File: src/rtl/uart_access_arbiter_pkg.sv
// Shared types and constants for the UART access arbiter.
package uart_access_arbiter_pkg;

  // Request bit 7 selects release (1) or acquire (0).
  localparam int unsigned ARB_RELEASE_BIT = 7;
  // Grant-queue bit 7 marks a timeout revoke (1) versus a grant (0).
  localparam int unsigned ARB_REVOKE_BIT  = 7;
  localparam int unsigned ARB_ID_W        = 7;

  typedef enum logic [1:0] {
    ARB_IDLE,
    ARB_GRANT,
    ARB_OWNED,
    ARB_REVOKE
  } uart_arb_state_e;

  // Build a grant-queue entry from a revoke flag and an access ID.
  function automatic logic [7:0] arb_entry(input logic revoke, input logic [ARB_ID_W-1:0] id);
    logic [7:0] e;
    e = {1'b0, id};
    e[ARB_REVOKE_BIT] = revoke;
    return e;
  endfunction

endpackage

File: src/rtl/uart_access_arbiter_fifo.sv
// Synchronous first-word-fall-through FIFO with full/empty flags and an occupancy count.
// A push while full is accepted only when a pop happens in the same cycle; a pop on empty is
// ignored. The head reads as zero when the FIFO is empty.
module uart_access_arbiter_fifo #(
  parameter int unsigned WIDTH = 8,
  parameter int unsigned DEPTH = 4
) (
  input  logic                       clk_i,
  input  logic                       arst_ni,
  input  logic                       push_i,
  input  logic [WIDTH-1:0]           data_i,
  input  logic                       pop_i,
  output logic [WIDTH-1:0]           data_o,
  output logic                       full_o,
  output logic                       empty_o,
  output logic [$clog2(DEPTH+1)-1:0] count_o
);

  localparam int unsigned AW = (DEPTH > 1) ? $clog2(DEPTH) : 1;
  localparam int unsigned CW = $clog2(DEPTH + 1);

  logic [WIDTH-1:0] mem_q [DEPTH];
  logic [AW-1:0]    wptr_q, rptr_q;
  logic [CW-1:0]    count_q, count_d;
  logic             do_push, do_pop;

  assign empty_o = (count_q == '0);
  assign full_o  = (count_q == CW'(DEPTH));
  assign do_pop  = pop_i && !empty_o;
  assign do_push = push_i && (!full_o || do_pop);
  assign data_o  = empty_o ? '0 : mem_q[rptr_q];
  assign count_o = count_q;

  // Occupancy follows the net effect of push and pop this cycle.
  always_comb begin
    count_d = count_q;
    if (do_push && !do_pop) begin
      count_d = count_q + CW'(1);
    end else if (do_pop && !do_push) begin
      count_d = count_q - CW'(1);
    end
  end

  // Pointer and count registers; pointers wrap naturally as DEPTH is a power of two.
  always_ff @(posedge clk_i or negedge arst_ni) begin
    if (!arst_ni) begin
      wptr_q  <= '0;
      rptr_q  <= '0;
      count_q <= '0;
    end else begin
      if (do_push) wptr_q <= wptr_q + AW'(1);
      if (do_pop)  rptr_q <= rptr_q + AW'(1);
      count_q <= count_d;
    end
  end

  // Storage needs no reset: the head is masked while empty.
  always_ff @(posedge clk_i) begin
    if (do_push) mem_q[wptr_q] <= data_i;
  end

endmodule

File: src/rtl/uart_access_arbiter.sv
// Grants exclusive UART ownership to one software access ID at a time. Acquire requests queue
// in arrival order; grants and timeout revokes are posted to a queue that software reads.
module uart_access_arbiter
  import uart_access_arbiter_pkg::*;
#(
  parameter int unsigned REQ_DEPTH      = 4,
  parameter int unsigned GNT_DEPTH      = 4,
  parameter int unsigned TIMEOUT_CYCLES = 1000000
) (
  input  logic       clk_i,
  input  logic       arst_ni,
  input  logic [7:0] req_id_i,
  input  logic       req_valid_i,
  output logic       req_ready_o,
  output logic [7:0] gnt_id_o,
  output logic       gnt_valid_o,
  input  logic       gnt_ready_i,
  input  logic       activity_i,
  output logic       owner_valid_o,
  output logic [6:0] owner_id_o,
  output logic       timeout_o
);

  localparam bit          TimeoutEn   = (TIMEOUT_CYCLES != 0);
  localparam logic [31:0] TimeoutLast = 32'(TIMEOUT_CYCLES - 1);

  uart_arb_state_e      state_q, state_d;
  logic [ARB_ID_W-1:0]  cur_id_q, cur_id_d;
  logic                 owner_valid_q, owner_valid_d;
  logic [ARB_ID_W-1:0]  owner_id_q, owner_id_d;
  logic [31:0]          cnt_q, cnt_d;

  logic                 acq_push, acq_pop, acq_full, acq_empty;
  logic [ARB_ID_W-1:0]  acq_head;
  logic [$clog2(REQ_DEPTH+1)-1:0] acq_count;

  logic                 gnt_push, gnt_full, gnt_empty;
  logic [7:0]           gnt_wdata;
  logic [$clog2(GNT_DEPTH+1)-1:0] gnt_count;

  logic                 req_fire, is_release, owner_hit;
  logic                 owner_reacq, owner_rel;
  logic [ARB_ID_W-1:0]  req_id;
  logic                 unused_counts;

  // Request decode. Ownership only exists in ARB_OWNED, so owner_hit implies that state.
  assign req_fire    = req_valid_i && req_ready_o;
  assign is_release  = req_id_i[ARB_RELEASE_BIT];
  assign req_id      = req_id_i[ARB_ID_W-1:0];
  assign owner_hit   = owner_valid_q && (req_id == owner_id_q);
  assign owner_reacq = req_fire && !is_release && owner_hit;
  assign owner_rel   = req_fire && is_release && owner_hit;
  // Re-acquires by the current owner only refresh its timer and are never queued.
  assign acq_push    = req_fire && !is_release && !owner_hit;

  assign req_ready_o   = !acq_full;
  assign gnt_valid_o   = !gnt_empty;
  assign owner_valid_o = owner_valid_q;
  assign owner_id_o    = owner_id_q;
  assign unused_counts = ^{acq_count, gnt_count};

  uart_access_arbiter_fifo #(
    .WIDTH (ARB_ID_W),
    .DEPTH (REQ_DEPTH)
  ) u_acq_fifo (
    .clk_i   (clk_i),
    .arst_ni (arst_ni),
    .push_i  (acq_push),
    .data_i  (req_id),
    .pop_i   (acq_pop),
    .data_o  (acq_head),
    .full_o  (acq_full),
    .empty_o (acq_empty),
    .count_o (acq_count)
  );

  uart_access_arbiter_fifo #(
    .WIDTH (8),
    .DEPTH (GNT_DEPTH)
  ) u_gnt_fifo (
    .clk_i   (clk_i),
    .arst_ni (arst_ni),
    .push_i  (gnt_push),
    .data_i  (gnt_wdata),
    .pop_i   (gnt_ready_i),
    .data_o  (gnt_id_o),
    .full_o  (gnt_full),
    .empty_o (gnt_empty),
    .count_o (gnt_count)
  );

  // Ownership FSM: next state, owner registers, inactivity counter and queue strobes.
  always_comb begin
    state_d       = state_q;
    cur_id_d      = cur_id_q;
    owner_valid_d = owner_valid_q;
    owner_id_d    = owner_id_q;
    cnt_d         = cnt_q;
    acq_pop       = 1'b0;
    gnt_push      = 1'b0;
    gnt_wdata     = '0;
    timeout_o     = 1'b0;

    case (state_q)
      ARB_IDLE: begin
        if (!acq_empty) begin
          acq_pop  = 1'b1;
          cur_id_d = acq_head;
          state_d  = ARB_GRANT;
        end
      end

      // Ownership is only taken once the grant entry has room to be posted.
      ARB_GRANT: begin
        if (!gnt_full) begin
          gnt_push      = 1'b1;
          gnt_wdata     = arb_entry(1'b0, cur_id_q);
          owner_valid_d = 1'b1;
          owner_id_d    = cur_id_q;
          cnt_d         = '0;
          state_d       = ARB_OWNED;
        end
      end

      // Release beats timeout, and activity or a re-acquire beats timeout.
      ARB_OWNED: begin
        if (owner_rel) begin
          owner_valid_d = 1'b0;
          owner_id_d    = '0;
          state_d       = ARB_IDLE;
        end else if (activity_i || owner_reacq) begin
          cnt_d = '0;
        end else if (TimeoutEn && (cnt_q == TimeoutLast)) begin
          owner_valid_d = 1'b0;
          owner_id_d    = '0;
          state_d       = ARB_REVOKE;
        end else if (cnt_q != '1) begin
          cnt_d = cnt_q + 32'd1;
        end
      end

      ARB_REVOKE: begin
        if (!gnt_full) begin
          gnt_push  = 1'b1;
          gnt_wdata = arb_entry(1'b1, cur_id_q);
          timeout_o = 1'b1;
          state_d   = ARB_IDLE;
        end
      end

      default: state_d = ARB_IDLE;
    endcase
  end

  // State and owner registers; reset discards ownership without posting a revoke.
  always_ff @(posedge clk_i or negedge arst_ni) begin
    if (!arst_ni) begin
      state_q       <= ARB_IDLE;
      cur_id_q      <= '0;
      owner_valid_q <= 1'b0;
      owner_id_q    <= '0;
      cnt_q         <= '0;
    end else begin
      state_q       <= state_d;
      cur_id_q      <= cur_id_d;
      owner_valid_q <= owner_valid_d;
      owner_id_q    <= owner_id_d;
      cnt_q         <= cnt_d;
    end
  end

endmodule

File: config.mk
export PLATFORM = asap7
export DESIGN_NAME = uart_access_arbiter
export DESIGN_NICKNAME = d
export VERILOG_FILES = /design/src/rtl/uart_access_arbiter_pkg.sv /design/src/rtl/uart_access_arbiter_fifo.sv /design/src/rtl/uart_access_arbiter.sv
export SDC_FILE = /design/constraint.sdc
export NUM_CORES = 1
export LEC_CHECK = 0
export BUFFER_PORTS_ARGS = -buffer_cell BUFx2_ASAP7_75t_R
export CORE_ASPECT_RATIO = 0.6
export CORE_UTILIZATION = 65
export CORNER = TC
export CTS_CLUSTER_SIZE = 8
export DETAILED_ROUTE_END_ITERATION = 7
export PLACE_DENSITY = 0.85
export SLEW_MARGIN = 10
export SYNTH_ARGS = -nofsm -noshare
export SYNTH_HDL_FRONTEND = slang
export SYNTH_HIERARCHICAL = 1
export SYNTH_MINIMUM_KEEP_SIZE = 0
export SYNTH_SLANG_ARGS = --single-unit
export TNS_END_PERCENT = 5
File: constraint.sdc
# times in ps, capacitances in fF
create_clock -name clk_i -period 920 [get_ports clk_i]
set_clock_uncertainty 5 [all_clocks]
set_input_delay 0 -clock clk_i [delete_from_list [all_inputs] [get_ports clk_i]]
set_output_delay 0 -clock clk_i [all_outputs]
set_load 3 [all_outputs]
==> results summary, run 1 <==
After detailed routing, the average wire length per cell comes to 2.11 um. Traced cell by cell, the critical path runs through AND2x4, NAND2x1, INVx1, INVx1, AND3x1, OR2x2, OAI21x1, NAND2x1, OA21x2, BUFx2. The total routed wirelength came out at 2.07 mm.

The die is 18.2 um wide. The die covers 214 um^2. Of the cells placed in the final design, the portion with a size suffix greater than 1 is 0.315.

After synthesis, the mean cell area works out to 0.130 um^2. At the end of routability-driven placement, the weighted congestion stood at 0.579. The type of origin of the critical path is a flop. The critical path's slowest cell is AND3x1_ASAP7_75t_R. Once placement finished, the instance area stood at 105 um^2.

The insertion delay of the later-clocked pin in the worst-skew pair is 84 ps. The total power per unit cell area is 7240 nW/um^2. The proportion of register bits with asynchronous set or reset after synthesis is 0.512. Measured against its own limit, the worst slew margin works out to 0.203.

The top fanout value on the critical path came out at 24. The number of core rows is 35. The cell at the root of the clock tree is BUFx4_ASAP7_75t_R. The H-tree depth reported by CTS is 4. Adding up every negative setup slack in the final design gives 0 ps. Counting flops and latches in the post-synthesis netlist gives 123.

The finished layout holds 979 standard cells, fillers aside. The highest metal layer carrying signal wires in the routed design is M5. The top cell type's share of synthesized area came out at 0.233. The total half-perimeter wirelength after legalization and detailed placement came out at 1.38 mm. The maximum resistive drop on vdd is 3.77 mV. The number of cells on the worst reg-to-reg path is 10. In this run the critical register-to-register path is captured at u_acq_fifo/mem_q[0][0]. The post-route cell area came out at 114 um^2. Compared with the post-synthesis result, the final layout area differs by 11.2%. In the routed layout, each cell is associated on average with a via count of 7.94. The number of detailed-routing iterations run before antenna repair came out at 4. After clock tree synthesis, the setup repair step added 0 buffers. The aggregate global-route resource usage is 0.119. Tracing the worst setup path back leads to its startpoint at u_acq_fifo/count_o[0].

Setup repair after global routing left no endpoint under its margin. The placeable core region is 153 um^2. The repair_antennas step left the layout with diodes totalling 0. The top achievable clock speed came out at 1.96 GHz.

The required arrival time at the worst endpoint is 984 ps. Among all cell types in the netlist, the one instantiated most often is INVx1_ASAP7_75t_R. The final cell utilization of the core is 0.747.

The hold violation total from the final report came out at 0. The clock sink count came out at 123. The amount of wire on M3 after detailed routing came out at 957 um. The min-delay analysis places its worst path in the category in2reg.

Clock tree synthesis inserted a total of 17 buffers. The number of top-level pins came out at 32. The run finished with clean final reports. The max capacitance violation total came out at 0. For this design the static power due to leakage is 90.7 nW. The delay contributed by the slowest stage of the critical path is 106 ps. The worst slack at placement came out at 428 ps.

Ranked by instance count, the synthesized netlist is headed by INVx1_ASAP7_75t_R (106), DFFASRHQNx1_ASAP7_75t_R (63), DFFHQNx1_ASAP7_75t_R (60), OA21x2_ASAP7_75t_R (60), AND3x1_ASAP7_75t_R (55). The cell internal power dissipation is 0.509 mW. In the synthesized netlist the dominant register cell turns out to be DFFASRHQNx1_ASAP7_75t_R. The net load switching power is 0.316 mW. The number of stages on the worst setup path is 10. The number of buffers added on ports is 31.

For the finished layout, the period the worst path requires is 511 ps. The effective utilization at floorplan came out at 0.672. The M2 routed wirelength after detailed routing is 788 um. The total overflow left after global routing is 0. The net count reported at finish came out at 909.

The largest net degree at the start of global routing came out at 64. Including well taps, the total number of placed cells is 903. The most critical setup path has its endpoint at u_acq_fifo/mem_q[0][0].

The register area share after synthesis is 0.403. In this run the deepest clock path goes through 2 buffers. TritonCTS built the clock tree. Buffers inserted to repair hold after CTS numbered 42. The count of antenna-violating nets left after detailed routing is 0. The final worst slack is 409 ps. The count of distinct cell types in the synthesized netlist is 46. The number of warnings reported in the yosys synthesis log is 34. The gate count after technology mapping came out at 787. The first routing iteration left 208 violations.

The transition time at the pin with the least slew margin is 255 ps. The count of buffering cells on the critical path with inverters included came out at 3. The post-route worst hold slack is 2.18 ps.

The endpoint arrival time on the critical path is 575 ps. After detailed routing, the M4 layer carries 305 um of wire. The remaining design rule violation count is 0.

The number of global-route vias before repair is 6699. The post-synthesis instance area came out at 103 um^2. Overall power consumption after layout is estimated at 0.825 mW. Yosys attributes the largest share of cell area to DFFASRHQNx1_ASAP7_75t_R (23%), DFFHQNx1_ASAP7_75t_R (17%), OA21x2_ASAP7_75t_R (6.0%). The part of the power in registers came out at 0.338.

The category of the worst setup path capture point is a flop. The vias after detailed routing is 7778. Of the total power, the share spent switching nets is 0.383. The clock network power share came out at 0.221.

The count of final max-slew check failures is 0. Dividing the final minimum period by the clock period gives 0.555. The floorplan step set the die height to 11.7 um. The wire length of the first global-routing pass came out at 3.29 mm.

The share of power burned in combinational logic is 0.441. The clock-pin slew on the worst setup and hold paths came out at 16 ps. The number of endpoints failing setup at the final stage is 0. The slack of the worst reg-to-reg path came out at 409 ps. By startpoint and endpoint, the worst setup path is classified as reg2reg.

Summed over all instances, the cell type with the most area after synthesis is DFFASRHQNx1_ASAP7_75t_R. The beginning of the worst register-to-register path is u_acq_fifo/count_o[0]. On the critical path the largest part of the delay comes from simple AND/OR/NAND/NOR gates.
-- registers in the layout (all words and copies together), names as in the netlist --
signal and flops:
u_acq_fifo/mem_q 28, u_acq_fifo/wptr_q 2, u_acq_fifo/count_o 3, u_acq_fifo/rptr_q 2, u_gnt_fifo/count_o 3, owner_valid_o 1, cur_id_q 7, cnt_q 32
u_gnt_fifo/wptr_q 2, owner_id_o 7, u_gnt_fifo/mem_q 32, u_gnt_fifo/rptr_q 2, state_q 2
-- kinds of logic (layout without fill, tap and decap cells) --
logic type | after synthesis | count (layout) | synth area share
and+or+nand+nor | 262 | 262 | 0.238
AOI/OAI and AO/OA | 231 | 231 | 0.245
buffers and inverters | 155 | 217 | 0.0917
DFF | 123 | 123 | 0.403
xor gates and xnor gates | 13 | 13 | 0.0205
other | 3 | 63 | 0.00128
-- worst min path at each step --
stage | from | endpoint | slack, ps | cells past startpoint
after floorplan | arst_ni | cnt_q[0] | -26 | 0
after global placement | req_id_i[1] | u_acq_fifo/mem_q[0][1] | 32 | 2
after detailed placement | req_id_i[1] | u_acq_fifo/mem_q[0][1] | 33 | 2
after CTS | req_id_i[7] | state_q[0] | 0.8 | 5
after global routing | req_id_i[7] | state_q[0] | 1 | 5
final | req_id_i[7] | state_q[0] | 2 | 5
-- power by group through the flow --
stage | Clock, mW | Combinational, mW | Sequential [mW]
3_5_place_dp | 0 | 0.343 | 0.287
4_1_cts | 0.182 | 0.354 | 0.283
5_1_grt | 0.188 | 0.379 | 0.282
3_3_place_gp | 0 | 0.337 | 0.286
2_1_floorplan | 0 | 0.339 | 0.258
6_report | 0.182 | 0.364 | 0.279
-- area by class of cell --
type                       instances  area, um^2
multi-input combinational        506        51.6
sequential                       123        41.4
fill                             679        38.5
timing repair buffer              76        5.80
inverter                         109        4.88
clock buffer                      21        4.56
tie                               63        2.76
tap                               70        2.04
clock inverter                    11       0.962
-- tightest hold or removal path, delay by kind of cell --
| kind | cells | cell delay [ps] |
|---|---|---|
| buffers and inverters | 1 | 14 |
| and+or+nand+nor | 2 | 58 |
| AOI/OAI and AO/OA | 2 | 29 |
-- cell usage in the layout (no fill, tap or decap), drive strengths merged, types with 2 or more instances in the layout --
cell type	n
XOR2	4
AND5	4
OAI22	7
DFFASRHQN	63
BUF	97
OA21	60
OR3	48
AO22	3
OR2	21
NOR3	2
OR4	15
TIEHI	63
AOI21	23
AO32	11
NAND3	2
AO21	68
NAND2	53
OA211	36
OAI21	17
AO31	2
AND4	9
AND3	55
NOR2	31
DFFHQN	60
AND2	15
XNOR2	9
OR5	7
INV	120
-- metal layers --
metal	GRT usage	vias to the layer above
M4	0.0299	31
M6	0	0
M5	0.0180	0
M1	-	2860
M2	0.317	4184
M7	0	-
M3	0.218	703
(Power assumes the default switching activity.)
==> inputs of run 2 (changes only) <==
--- a/config.mk
+++ b/config.mk
@@ -5,13 +5,14 @@
 export SDC_FILE = /design/constraint.sdc
 export NUM_CORES = 1
 export LEC_CHECK = 0
+export ABC_AREA = 1
 export BUFFER_PORTS_ARGS = -buffer_cell BUFx2_ASAP7_75t_R
 export CORE_ASPECT_RATIO = 0.6
-export CORE_UTILIZATION = 65
+export CORE_UTILIZATION = 63
 export CORNER = TC
 export CTS_CLUSTER_SIZE = 8
 export DETAILED_ROUTE_END_ITERATION = 7
-export PLACE_DENSITY = 0.85
+export PLACE_DENSITY = 0.83
 export SLEW_MARGIN = 10
 export SYNTH_ARGS = -nofsm -noshare
 export SYNTH_HDL_FRONTEND = slang
==> constraint.sdc (replaced) <==
# times in ps, capacitances in fF
create_clock -name clk_i -period 500 [get_ports clk_i]
set_clock_uncertainty 5 [all_clocks]
set_input_delay 0 -clock clk_i [delete_from_list [all_inputs] [get_ports clk_i]]
set_output_delay 0 -clock clk_i [all_outputs]
set_load 3 [all_outputs]
==> run 2 against run 1 <==
Against the previous run:
- core utilization shrank 3.7 points
- synthesized cell count grew 4.7%
- maximum frequency grew 16%
- synthesized area grew 11%
- wire length shrank 2.2%
- sequential cell count is the same
- non-clock buffer count grew 12
- global-route usage shrank 0.98 points
- critical path type unchanged
- largest cell class unchanged
- highest routed layer unchanged
==> results summary, run 2 <==
In this run the tool buffered the top-level ports with 31 buffer cells. The gate count after technology mapping came out at 824. The share of cells above drive strength 1 came out at 0.302. By startpoint and endpoint, the worst setup path is classified as reg2reg. In this run the worst path has a maximum fanout of 15. The number of antenna diodes in the final layout is 0. The first global-routing pass estimated 3.27 mm of wire. The total routed wirelength came out at 2.02 mm. In the global route stage, overall resource usage came out at 0.109. The vias after detailed routing came out at 7323. The number of detailed-routing iterations run before antenna repair is 4. The count of final max-slew check failures is 0.

The net count of the finished layout is 972. In this run the count of I/O pins placed on the die edge is 32. The max capacitance violation total is 0. The number of global-route vias before repair came out at 6548.

Once detail routing completed, the nets flagged for antenna violations numbered 0. The total clock buffers created by CTS is 17. The post-synthesis register bit count is 123. The cell at the root of the clock tree is BUFx4_ASAP7_75t_R.

The tightest min-delay check is of the in2reg type. The aggregate global routing overflow came out at 0. The post-synthesis instance area is 114 um^2. The clock-pin slew on the worst setup and hold paths is 14 ps.

The insertion delay of the later-clocked pin in the worst-skew pair is 84 ps. The amount of wire on M3 after detailed routing is 896 um. Dividing total power by cell area gives a power density of 17400 nW/um^2. The clock sink count is 123. Counting distinct cell types in the post-synthesis netlist gives 36.

At the worst endpoint, the arrival time is 511 ps. The final weighted congestion in routability-driven placement is 0.539. The cell internal power dissipation came out at 1.25 mW.

In this run the tightest slew margin relative to its limit is 0.395. The register area share after synthesis came out at 0.364. Derived from the worst setup path, the maximum achievable clock frequency is 2.28 GHz. The total placed cells including tap cells came out at 967. The maximum resistive drop on vdd is 6.27 mV. The die height is 12.4 um.

The average instance area after synthesis is 0.138 um^2. Counting along the longest clock path gives a buffer depth of 2. The number of core rows is 38. The required arrival time at the worst endpoint is 573 ps. The multi-input combinational cells in the finished layout cover a total of 63.8 um^2. The H-tree depth reported by CTS came out at 4. Of the total power, the clock network draws 0.150. By count the netlist is led by NOR2x1_ASAP7_75t_R (128), AO21x1_ASAP7_75t_R (114), INVx1_ASAP7_75t_R (77), NOR2x2_ASAP7_75t_R (70), DFFASRHQNx1_ASAP7_75t_R (63). The M2 routed wirelength after detailed routing came out at 886 um. The share of total power dissipated in combinational logic is 0.539. The hold violation total from the final report was 0. The floorplan step defined a core boundary enclosing 177 um^2. The type of origin of the critical path is a flop. The part of the power in registers is 0.311. Setup repair after global routing left no endpoint under its margin. The sequential cell area in the final layout came out at 41.4 um^2. The remaining design rule violation count came out at 0. The initial utilization of the core area, before any placement, comes to 0.641. The total M4 wirelength after detailed routing came out at 199 um.

Leaving out fill and tap cells, the most frequent cell in the layout is NOR2x1_ASAP7_75t_R. The width of the die is 19.3 um. The worst setup path is captured at a flop. Dividing the final minimum period by the clock period gives 0.877. The finished layout holds 1048 standard cells, fillers aside. The Yosys step of the flow raised 34 warnings. Sorting the synthesized cells by area gives the leading types as DFFASRHQNx1_ASAP7_75t_R (21%), DFFHQNx1_ASAP7_75t_R (15%), NOR2x1_ASAP7_75t_R (9.9%). The number of filler cells placed in the layout came out at 896.

Counting flops with an async set or reset pin after synthesis yields a share of 0.512. The flip-flop cell with the highest count after synthesis is DFFASRHQNx1_ASAP7_75t_R. The library cells used most frequently in the layout, excluding fill and tap cells, are NOR2x1_ASAP7_75t_R (128), AO21x1_ASAP7_75t_R (114), BUFx2_ASAP7_75t_R (83), INVx1_ASAP7_75t_R (77), NOR2x2_ASAP7_75t_R (70). The area growth from synthesis to layout came out at 10.8%.

After detailed routing, the average wire length per cell comes to 1.93 um. The number of endpoints failing setup at the final stage came out at 0. In this run the power spent charging and discharging nets is 0.942 mW. The shortest clock period the worst path allows after layout came out at 439 ps.

The most repeated cell in the gate-level netlist after synthesis is NOR2x1_ASAP7_75t_R. Summed over all instances, the cell type with the most area after synthesis is DFFASRHQNx1_ASAP7_75t_R. The top cell type's share of synthesized area is 0.210.

The largest net degree at the start of global routing came out at 62. The die area is 240 um^2. The run finished with clean final reports. TritonCTS built the clock tree. The total half-perimeter wirelength after legalization and detailed placement came out at 1.41 mm. The static leakage power came out at 89.4 nW. The number of vias per cell after detailed routing came out at 6.99.

The detailed router finished its first iteration with 184 violations. The switching fraction of total power is 0.430. For the pin with the worst max-slew slack, the measured transition is 193 ps. The sum of negative setup slack came out at 0 ps.

In the final layout, the registers with the most flip-flops are cnt_q x32, u_gnt_fifo/mem_q x32, u_acq_fifo/mem_q x28.
-- run 2: kinds of logic (layout without fill, tap and decap cells) --
kind of cell,count (synthesis),after routing,share of synthesized area
AND/OR/NAND/NOR,327,327,0.313
other,3,63,0.00115
AO/OA/AOI/OAI,221,221,0.196
buffers and inverters,113,201,0.0735
flip-flops,123,123,0.364
XOR/XNOR,37,37,0.0522
-- run 2: worst paths after layout --
kind	slack, ps	cells past startpoint	startpoint	end
max	61	10	u_acq_fifo/count_o[0]	u_acq_fifo/mem_q[1][3]
min	6	7	gnt_ready_i	u_gnt_fifo/count_o[2]
max reg2reg	61	10	u_acq_fifo/count_o[0]	u_acq_fifo/mem_q[1][3]
min reg2reg	58	1	owner_id_o[6]	owner_id_o[6]
max in group asynchronous	391	9	arst_ni	u_gnt_fifo/count_o[1]
min in group asynchronous	11	8	arst_ni	owner_id_o[6]
-- run 2: per-layer routing --
| metal | global-route usage | part of all wire |
|---|---|---|
| M6 | 0 | 0 |
| M7 | 0 | 0 |
| M4 | 0.0274 | 0.098 |
| M3 | 0.192 | 0.44 |
| M2 | 0.293 | 0.44 |
| M5 | 0.0246 | 0.021 |
-- run 2: final cells by class --
| type | count | share of cell area |
|---|---|---|
| multi-input cells | 585 | 0.506 |
| flip-flops and latches | 123 | 0.329 |
| repair buffers | 88 | 0.0541 |
| clock buffers | 29 | 0.0411 |
| inverters | 81 | 0.0286 |
| tie cells | 63 | 0.0219 |
| well taps | 76 | 0.0176 |
| clock inverters | 3 | 0.00174 |
-- run 2: what timing repair did --
| action | CTS | global route |
|---|---|---|
| hold endpoints to repair | 107 | 1 |
| hold buffers | 48 | 1 |
| setup buffers | 0 | 0 |
-- run 2: stage by stage --
stage	setup slack [ps]	power, mW	hold slack (ps)	instance area [um^2]	utilization
5_1_grt	41.9	2.27	3.62	126	0.710
3_5_place_dp	77.4	1.85	31.8	117	0.659
3_3_place_gp	79.8	1.83	31.7	117	0.659
6_report	61.5	2.19	5.52	126	0.710
2_1_floorplan	115	1.77	-26.2	116	-
4_1_cts	66.9	2.19	0.386	126	0.710
-- run 2: power by group through the flow --
| stage | sequential (mW) | combinational [mW] | clock [mW] |
|---|---|---|---|
| floorplan | 0.657 | 1.12 | 0 |
| global placement | 0.686 | 1.14 | 0 |
| detailed placement | 0.687 | 1.16 | 0 |
| CTS | 0.681 | 1.18 | 0.329 |
| global route | 0.693 | 1.24 | 0.340 |
| finish | 0.682 | 1.18 | 0.328 |
-- run 2: worst max-delay path, cell delays in order (launching register included) --
cell,delay [ps]
DFFASRHQNx1_ASAP7_75t_R,70
NAND2x2_ASAP7_75t_R,33
NOR2x2_ASAP7_75t_R,36
OR3x1_ASAP7_75t_R,54
INVx1_ASAP7_75t_R,46
INVx1_ASAP7_75t_R,28
AOI21x1_ASAP7_75t_R,49
AND2x4_ASAP7_75t_R,47
NOR2x1_ASAP7_75t_R,17
AO21x1_ASAP7_75t_R,24
BUFx2_ASAP7_75t_R,19
==> inputs of run 3 (changes only) <==
--- a/config.mk
+++ b/config.mk
@@ -7,7 +7,7 @@
 export LEC_CHECK = 0
 export ABC_AREA = 1
 export BUFFER_PORTS_ARGS = -buffer_cell BUFx2_ASAP7_75t_R
-export CORE_ASPECT_RATIO = 0.6
+export CORE_ASPECT_RATIO = 1.75
 export CORE_UTILIZATION = 63
 export CORNER = TC
 export CTS_CLUSTER_SIZE = 8
==> run 3 against run 2 <==
Against the previous run:
- core utilization increased by 0.99 points
- die area increased by 0.14%
- global-route usage decreased by 0.21 points
- sequential cell count unchanged
- worst hold slack got worse by 3.0 ps
- total power decreased by 0.14%
- critical path type unchanged
- highest routed layer unchanged
==> results summary, run 3 (synthesis results as in run 2) <==
For this run, the total global-route usage over all layers was measured as 0.107. The vias after detailed routing is 7256. The total placed cells including tap cells is 1021. The sum of negative setup slack came out at 0 ps. The area of the multi-input gates is 63.8 um^2. The startpoint identified for the worst register-to-register timing path is u_acq_fifo/count_o[0]. From bottom edge to top edge, the die measures 19.8 um. The capturing point of the worst reg2reg path is u_acq_fifo/mem_q[1][1]. The setup check on the worst reg-to-reg path leaves a slack of 57 ps.

The count of antenna-violating nets left after detailed routing came out at 0. The total M4 wirelength after detailed routing came out at 121 um. The worst hold path begins at activity_i. The first global-routing pass estimated 3.33 mm of wire.

The amount of wire on M3 after detailed routing is 1.17 mm. VDD sags by at most 7.41 mV. The critical path is of the reg2reg type. The clock sink count came out at 123.

The area growth from synthesis to layout is 12.3%. The insertion delay of the later-clocked pin in the worst-skew pair is 84 ps. Of the available clock period, the critical path in the final layout requires 0.887.

The number of core rows is 65. The min-delay analysis places its worst path in the category in2reg. The total power per unit cell area came out at 17200 nW/um^2.

The initial utilization of the core area, before any placement, comes to 0.641. 32 I/O pins were placed. After detailed routing, the number of remaining DRC violations is 0. The number of global-route vias before repair is 7079.

The largest registers in the layout are cnt_q x32, u_gnt_fifo/mem_q x32, u_acq_fifo/mem_q x28. The number of clock buffers added by TritonCTS is 17. The number of vias per cell after detailed routing is 6.58. The hold violation total from the final report came out at 0. The endpoint arrival time on the critical path is 517 ps. TritonCTS built the clock tree. The final weighted congestion in routability-driven placement is 0.555. The routed wire length per instance is 1.82 um. For hold timing, the worst endpoint is state_q[1]. The non-filler instance count after layout came out at 1102. In this run, the number of DRC markers left after iteration 0 of detailed routing was 121. For the worst flop-to-flop path, the logic depth is 10. Of all nets on the critical path, the largest fanout is 15.

The transition time at the pin with the least slew margin came out at 204 ps. The final cell utilization of the core is 0.720. The root buffer cell chosen for the clock tree is BUFx4_ASAP7_75t_R. The number of filler cells placed in the layout came out at 863.

The antenna diode count is 0. The cell depth of the worst hold path came out at 6. The total half-perimeter wirelength after legalization and detailed placement is 1.37 mm.

The library cells used most frequently in the layout, excluding fill and tap cells, are NOR2x1_ASAP7_75t_R (128), AO21x1_ASAP7_75t_R (114), BUFx2_ASAP7_75t_R (80), INVx1_ASAP7_75t_R (77), NOR2x2_ASAP7_75t_R (70). The post-route worst hold slack is 2.51 ps. The type of origin of the critical path is a flop.

The top achievable clock speed came out at 2.26 GHz. The net count of the finished layout is 972. The width of the die is 12.2 um. The largest buffer count on any clock path came out at 2. The M2 routed wirelength after detailed routing is 667 um. The post-CTS setup repair buffer count came out at 0. The number of endpoints failing setup at the final stage is 0. For the finished layout, the period the worst path requires is 443 ps. The sequential cell area in the final layout is 41.4 um^2. The placeable core region came out at 177 um^2. The count of cells resized by post-cts repair came out at 0. The count of hold buffers inserted by post-cts repair came out at 49. The final worst slack is 56.6 ps. The largest net degree at the start of global routing came out at 60.

Headroom to the max-slew limit came out at 0.361. The number of detailed-routing iterations run before antenna repair came out at 4. Leaving out fill and tap cells, the most frequent cell in the layout is NOR2x1_ASAP7_75t_R. The count of final max-slew check failures is 0. The aggregate global routing overflow came out at 0.

The required arrival time at the worst endpoint is 574 ps. The run finished with clean final reports. Setup repair after global routing left no endpoint under its margin.

The static leakage power came out at 88.8 nW. CTS built an H-tree with a depth of 4. The die area is 240 um^2. The total routed wirelength came out at 2.01 mm.

The category of the worst setup path capture point is a flop. Timing analysis after detailed placement gives a worst setup slack of 86.4 ps. The number of buffers added on ports came out at 31. The share of cells above drive strength 1 came out at 0.302. The max capacitance violation total is 0. The clock-pin slew on the worst setup and hold paths came out at 16 ps.
[run 3: stage by stage]
stage / instance area [um^2] / total power [mW]
CTS: 128 / 2.19
floorplan: 116 / 1.77
global route: 128 / 2.26
global placement: 118 / 1.83
detailed placement: 118 / 1.84
finish: 128 / 2.19
[run 3: power by group]
group          switching, mW  internal [mW]
logic                  0.670          0.508
registers              0.151          0.530
clock network          0.143          0.187
[run 3: final cells by class]
class	count	share of cell area
Tap cell	130	0.0297
Clock buffer	20	0.0323
Sequential cell	123	0.324
Timing Repair Buffer	88	0.0512
Clock inverter	12	0.0131
Multi-Input combinational cell	585	0.500
Tie cell	63	0.0216
Inverter	81	0.0282
[run 3: worst max-delay path, stage by stage (launching register included)]
cell and delay [ps]:
DFFASRHQNx1_ASAP7_75t_R 71, NAND2x2_ASAP7_75t_R 33, NOR2x2_ASAP7_75t_R 36, OR3x1_ASAP7_75t_R 54, INVx1_ASAP7_75t_R 46, INVx1_ASAP7_75t_R 29, AOI21x1_ASAP7_75t_R 49, AND2x4_ASAP7_75t_R 47
NOR2x1_ASAP7_75t_R 16, AO21x1_ASAP7_75t_R 23, BUFx2_ASAP7_75t_R 19
[run 3: worst max-delay path by stage]
stage	from	end	slack, ps	cells after the start
after global routing	u_acq_fifo/count_o[1]	u_acq_fifo/mem_q[2][0]	42	10
after global placement	u_acq_fifo/count_o[1]	u_acq_fifo/count_o[2]	88	9
final	u_acq_fifo/count_o[0]	u_acq_fifo/mem_q[1][1]	57	10
after floorplan	u_acq_fifo/count_o[0]	u_acq_fifo/mem_q[1][5]	115	10
after CTS	u_acq_fifo/count_o[0]	u_acq_fifo/mem_q[0][5]	65	10
after detailed placement	u_acq_fifo/count_o[0]	u_acq_fifo/count_o[2]	86	9
[run 3: metal layers]
| layer | part of all wire | global-route usage |
|---|---|---|
| M7 | 0 | 0 |
| M6 | 0 | 0 |
| M5 | 0.022 | 0.0269 |
| M4 | 0.060 | 0.0196 |
| M3 | 0.58 | 0.254 |
| M2 | 0.33 | 0.211 |
